`config.mk`:
```
export PLATFORM = asap7
export DESIGN_NAME = if_fetch
export DESIGN_NICKNAME = d
export VERILOG_FILES = /design/src/rtl/if_fetch.sv
export SDC_FILE = /design/constraint.sdc
export NUM_CORES = 1
export LEC_CHECK = 0
export BUFFER_PORTS_ARGS = -buffer_cell BUFx4_ASAP7_75t_R
export CAP_MARGIN = 20
export CORE_MARGIN = 1.5
export CORE_UTILIZATION = 61
export CORNER = BC
export DETAILED_ROUTE_END_ITERATION = 10
export PLACE_DENSITY = 0.95
export SETUP_SLACK_MARGIN = 50.0
export SYNTH_ARGS = -nofsm -noshare
export SYNTH_HDL_FRONTEND = slang
export SYNTH_SLANG_ARGS = --single-unit
```
`constraint.sdc`:
```
# times in ps, capacitances in fF
create_clock -name clk -period 520 [get_ports clk]
set_input_delay 104 -clock clk [delete_from_list [all_inputs] [get_ports clk]]
set_output_delay 104 -clock clk [all_outputs]
set_load 2 [all_outputs]
```
`src/rtl/if_fetch.sv`:
```
// Instruction fetch stage: issues one outstanding word read per PC and queues
// the returned {pc, instruction} pairs for decode behind a valid/ready handshake.
module if_fetch #(
   parameter int DEPTH = 2
) (
   input  logic                   clk,
   input  logic                   rst,
   input  logic [31:0]            in_pc,
   output logic                   pc_advance,
   input  logic                   flush,
   output logic                   imem_req,
   output logic [31:0]            imem_addr,
   input  logic                   imem_gnt,
   input  logic                   imem_rvalid,
   input  logic [31:0]            imem_rdata,
   output logic                   instr_valid,
   input  logic                   instr_ready,
   output logic [31:0]            instr_out,
   output logic [31:0]            instr_pc,
   output logic [$clog2(DEPTH):0] occupancy
);

   localparam int AW = $clog2(DEPTH);
   localparam int OW = AW + 1;

   typedef enum logic [1:0] {IDLE, REQ, WAIT, DROP} state_t;

   state_t        r_state;
   logic [31:0]   r_req_pc;
   logic [AW-1:0] r_wr_ptr;
   logic [AW-1:0] r_rd_ptr;
   logic [OW-1:0] r_occ;
   logic [31:0]   r_q_pc  [DEPTH];
   logic [31:0]   r_q_ins [DEPTH];

   logic          w_push;
   logic          w_pop;
   logic          w_room;
   logic [OW-1:0] w_occ_next;

   assign imem_req    = (r_state == REQ);
   assign imem_addr   = {r_req_pc[31:2], 2'b00};
   assign pc_advance  = imem_req && imem_gnt && !flush;
   assign instr_valid = (r_occ != '0);
   assign instr_out   = r_q_ins[r_rd_ptr];
   assign instr_pc    = r_q_pc[r_rd_ptr];
   assign occupancy   = r_occ;

   // Flush overrides any same-cycle push or pop.
   assign w_push     = (r_state == WAIT) && imem_rvalid && !flush;
   assign w_pop      = instr_valid && instr_ready && !flush;
   assign w_occ_next = r_occ + OW'(w_push) - OW'(w_pop);
   assign w_room     = (w_occ_next < OW'(DEPTH));

   // NOTE: state registers use non-blocking assignments so every branch sees pre-edge values.
   always_ff @(posedge clk or negedge rst) begin
      if (!rst) begin
         r_state  <= IDLE;
         r_req_pc <= '0;
      end else begin
         case (r_state)
            IDLE: begin
               if (!flush && (r_occ < OW'(DEPTH))) begin
                  r_state  <= REQ;
                  r_req_pc <= in_pc;
               end
            end
            REQ: begin
               if (imem_gnt) r_state <= flush ? DROP : WAIT;
               else if (flush) r_state <= IDLE;
            end
            WAIT: begin
               if (imem_rvalid) begin
                  if (!flush && w_room) begin
                     r_state  <= REQ;
                     r_req_pc <= in_pc;
                  end else begin
                     r_state <= IDLE;
                  end
               end else if (flush) begin
                  r_state <= DROP;
               end
            end
            DROP: begin
               if (imem_rvalid) r_state <= IDLE;
            end
            default: r_state <= IDLE;
         endcase
      end
   end

   // NOTE: queue storage is reset so the head outputs read 0 out of reset.
   always_ff @(posedge clk or negedge rst) begin
      if (!rst) begin
         r_wr_ptr <= '0;
         r_rd_ptr <= '0;
         r_occ    <= '0;
         for (int i = 0; i < DEPTH; i++) begin
            r_q_pc[i]  <= '0;
            r_q_ins[i] <= '0;
         end
      end else if (flush) begin
         r_wr_ptr <= '0;
         r_rd_ptr <= '0;
         r_occ    <= '0;
      end else begin
         if (w_push) begin
            r_q_pc[r_wr_ptr]  <= r_req_pc;
            r_q_ins[r_wr_ptr] <= imem_rdata;
            r_wr_ptr          <= r_wr_ptr + AW'(1);
         end
         if (w_pop) r_rd_ptr <= r_rd_ptr + AW'(1);
         r_occ <= w_occ_next;
      end
   end

endmodule

```
==> results.json <==
{
  "num_io_pins": 171,
  "power.share.clock": 0.183,
  "area_delta_synth_final_pct": 21.9,
  "drtAntennaViolNets": 0,
  "hold_end": "r_q_ins[25]$_DFFE_PN0P_",
  "n_antenna_cell": 0,
  "grt.overflow.total": 0,
  "leakage_nw": 79.1,
  "r2r_setup_slack_ps": 233,
  "htree_levels": 4,
  "maxCapViolations": 0,
  "dieArea_um2": 291,
  "slowest_delay_ps": 108,
  "crit_path_top_delay_cell": "DFFASRHQNx1",
  "die_width_um": 17.1,
  "worstHoldPathType": "reg2reg",
  "min_period_ps": 405,
  "power_density_nw_per_um2": 16300,
  "p_sw_mw": 0.758,
  "finalHoldViolCount": 0,
  "rows": 51,
  "clkSinkCount": 166,
  "root_buffer": "BUFx4",
  "drt_iter0_drc": 186,
  "fmax_mhz": 2470,
  "tightest_slew_ps": 269,
  "clkTransAtPathRegs_ps": 12,
  "ir_drop_mv": 4.76,
  "fin_skew_ps": 3.75,
  "syn_inst": 847,
  "place.gp.congestion": 0.560,
  "layout_common_cells": "169 x BUFx4, 166 x OA21x2, 166 x DFFASRHQNx1, 166 x TIEHIx1, 102 x INVx1",
  "layout_commonest_cell": "BUFx4",
  "r2r_start": "r_state[0]$_DFFE_PN0P_",
  "netlist_area_um2": 121,
  "seq_area_frac_synth": 0.521,
  "vias_per_cell": 6.83,
  "grtUsageTotal": 0.103,
  "avgSynthCellArea_um2": 0.143,
  "p_comb_frac": 0.440,
  "final_nets": 1189,
  "die_h_um": 17.1,
  "vias": 8425,
  "post-cts-setup-buffer-count": 0,
  "layout-drive-gt1-share": 0.373,
  "io_buffers": 168,
  "drc": 0,
  "switching_share": 0.316,
  "ctsResizeCount": 0,
  "maxSlewHeadroom": 0.160,
  "routed_wl_mm": 2.47,
  "fin_util": 0.761,
  "r2r_end": "r_req_pc[9]$_DFFE_PN0P_",
  "fp.coreArea_um2": 193,
  "cts_buffer_depth": 2,
  "numCtsBuffers": 17,
  "rsz0062_at_grt": "false",
  "cp_max_fo": 46,
  "fin_tns_setup_ps": 0,
  "synth-seq-cells": 166,
  "cp.required_ps": 416,
  "clock_latency_ps": 62,
  "cts_tree": "done",
  "whs_ps": 48.2,
  "drv_slew": 0,
  "holdPathStages": 2,
  "ctsHoldBuffers": 0,
  "crit_path_cell_trace": "BUFx6f > NAND2x1 > OA21x2 > BUFx4",
  "dp.final_hpwl_mm": 1.72,
  "grt_pass1_wl_mm": 3.89,
  "avgRoutedWirePerCell_um": 2.00,
  "yosysWarnings": 1,
  "startpoint": "r_rd_ptr$_DFFE_PN0P_",
  "yosysUniqueCellTypes": 30,
  "internal_power_mw": 1.64,
  "critical_path_arrival_ps": 301,
  "start_kind": "register",
  "start_util": 0.625,
  "finalSetupViolCount": 0,
  "critical_path_class": "reg2out",
  "nFillCells": 936,
  "status": "finished clean",
  "grt_pass1_vias": 7774,
  "crit_path_end_kind": "output port",
  "fin_crit_sh": 0.778,
  "dr.pass1.iters": 4,
  "worstHoldStart": "r_q_ins[25]$_DFFE_PN0P_",
  "seqPwrFrac": 0.378,
  "reg2reg_depth": 6,
  "grt_max_degree": 99
}
==> worst max-delay path by stage <==
stage | endpoint | slack (ps)
finish | instr_pc[17] | 115
detailed placement | r_req_pc[17]$_DFFE_PN0P_ | 150
CTS | instr_pc[17] | 121
floorplan | r_req_pc[17]$_DFFE_PN0P_ | 260
global placement | r_req_pc[14]$_DFFE_PN0P_ | 154
global route | instr_pc[13] | 104
==> registers in the layout, indices dropped and copies added, names as in the netlist <==
register,cells
occupancy,2
r_wr_ptr,1
r_q_pc,64
r_state,2
r_rd_ptr,1
r_q_ins,64
r_req_pc,32
==> final cells by class <==
cell class,count,area [um^2],area share
clock buffers,24,4.61,0.0313
clock inverters,8,0.729,0.00495
inverters,104,4.62,0.0314
multi-input cells,485,45.9,0.312
flip-flops and latches,166,62.9,0.427
well taps,102,2.97,0.0202
tie cells,168,7.35,0.0499
repair buffers,177,18.1,0.123
==> critical path, delay by kind of cell, from the launching register on <==
family / cells / cell delay, ps
simple gates: 1 / 24
buf+inv: 2 / 63
flops: 1 / 108
compound gates: 1 / 19
==> logic make-up (layout without fill, tap and decap cells) <==
| group | after synthesis | after routing | share of synthesized area |
|---|---|---|---|
| other | 2 | 168 | 0.000724 |
| and+or+nand+nor | 246 | 246 | 0.183 |
| DFF | 166 | 166 | 0.521 |
| AOI/OAI and AO/OA | 237 | 237 | 0.194 |
| xor gates and xnor gates | 2 | 2 | 0.00266 |
| buffers and inverters | 194 | 313 | 0.0989 |
==> per-stage QoR <==
stage / cells / total power, mW / setup WS (ps) / instance area, um^2
floorplan: 1013 / 1.67 / 260 / 128
global placement: 1202 / 1.95 / 154 / 142
detailed placement: 1202 / 1.97 / 150 / 142
CTS: 1234 / 2.41 / 121 / 147
global route: 1234 / 2.47 / 104 / 147
finish: 1234 / 2.40 / 115 / 147
==> per-layer routing <==
metal	GRT usage	up-vias	routed length (um)
M6	0	0	0
M5	0.0278	0	90
M7	0	-	0
M4	0.0374	94	366
M1	-	3082	-
M3	0.205	708	1220
M2	0.239	4541	791
==> synth_stat cells (all sizes together) <==
cell       instances  share of area
AND2              37          0.027
AND3               3         0.0022
AND4               2         0.0018
AO21              66          0.048
AO22               1         0.0011
AOI21              1        0.00097
AOI211             1         0.0014
BUF               90          0.061
DFFASRHQN        166           0.52
INV              104          0.038
NAND2             99          0.072
NOR2              35          0.026
OA21             166           0.14
OA211              1        0.00097
OAI21              1        0.00097
OR2                1        0.00072
OR3               35          0.025
OR4               34          0.029
TIEHI              1        0.00036
TIELO              1        0.00036
XNOR2              1         0.0013
XOR2               1         0.0013
==> power by group through the flow <==
stage	registers [mW]	clock network, mW	logic [mW]
2_1_floorplan	0.900	0	0.773
3_3_place_gp	0.911	0	1.04
3_5_place_dp	0.916	0	1.05
4_1_cts	0.906	0.441	1.06
5_1_grt	0.916	0.456	1.10
6_report	0.906	0.438	1.05
No activity file was read; power rests on OpenSTA's default activity.
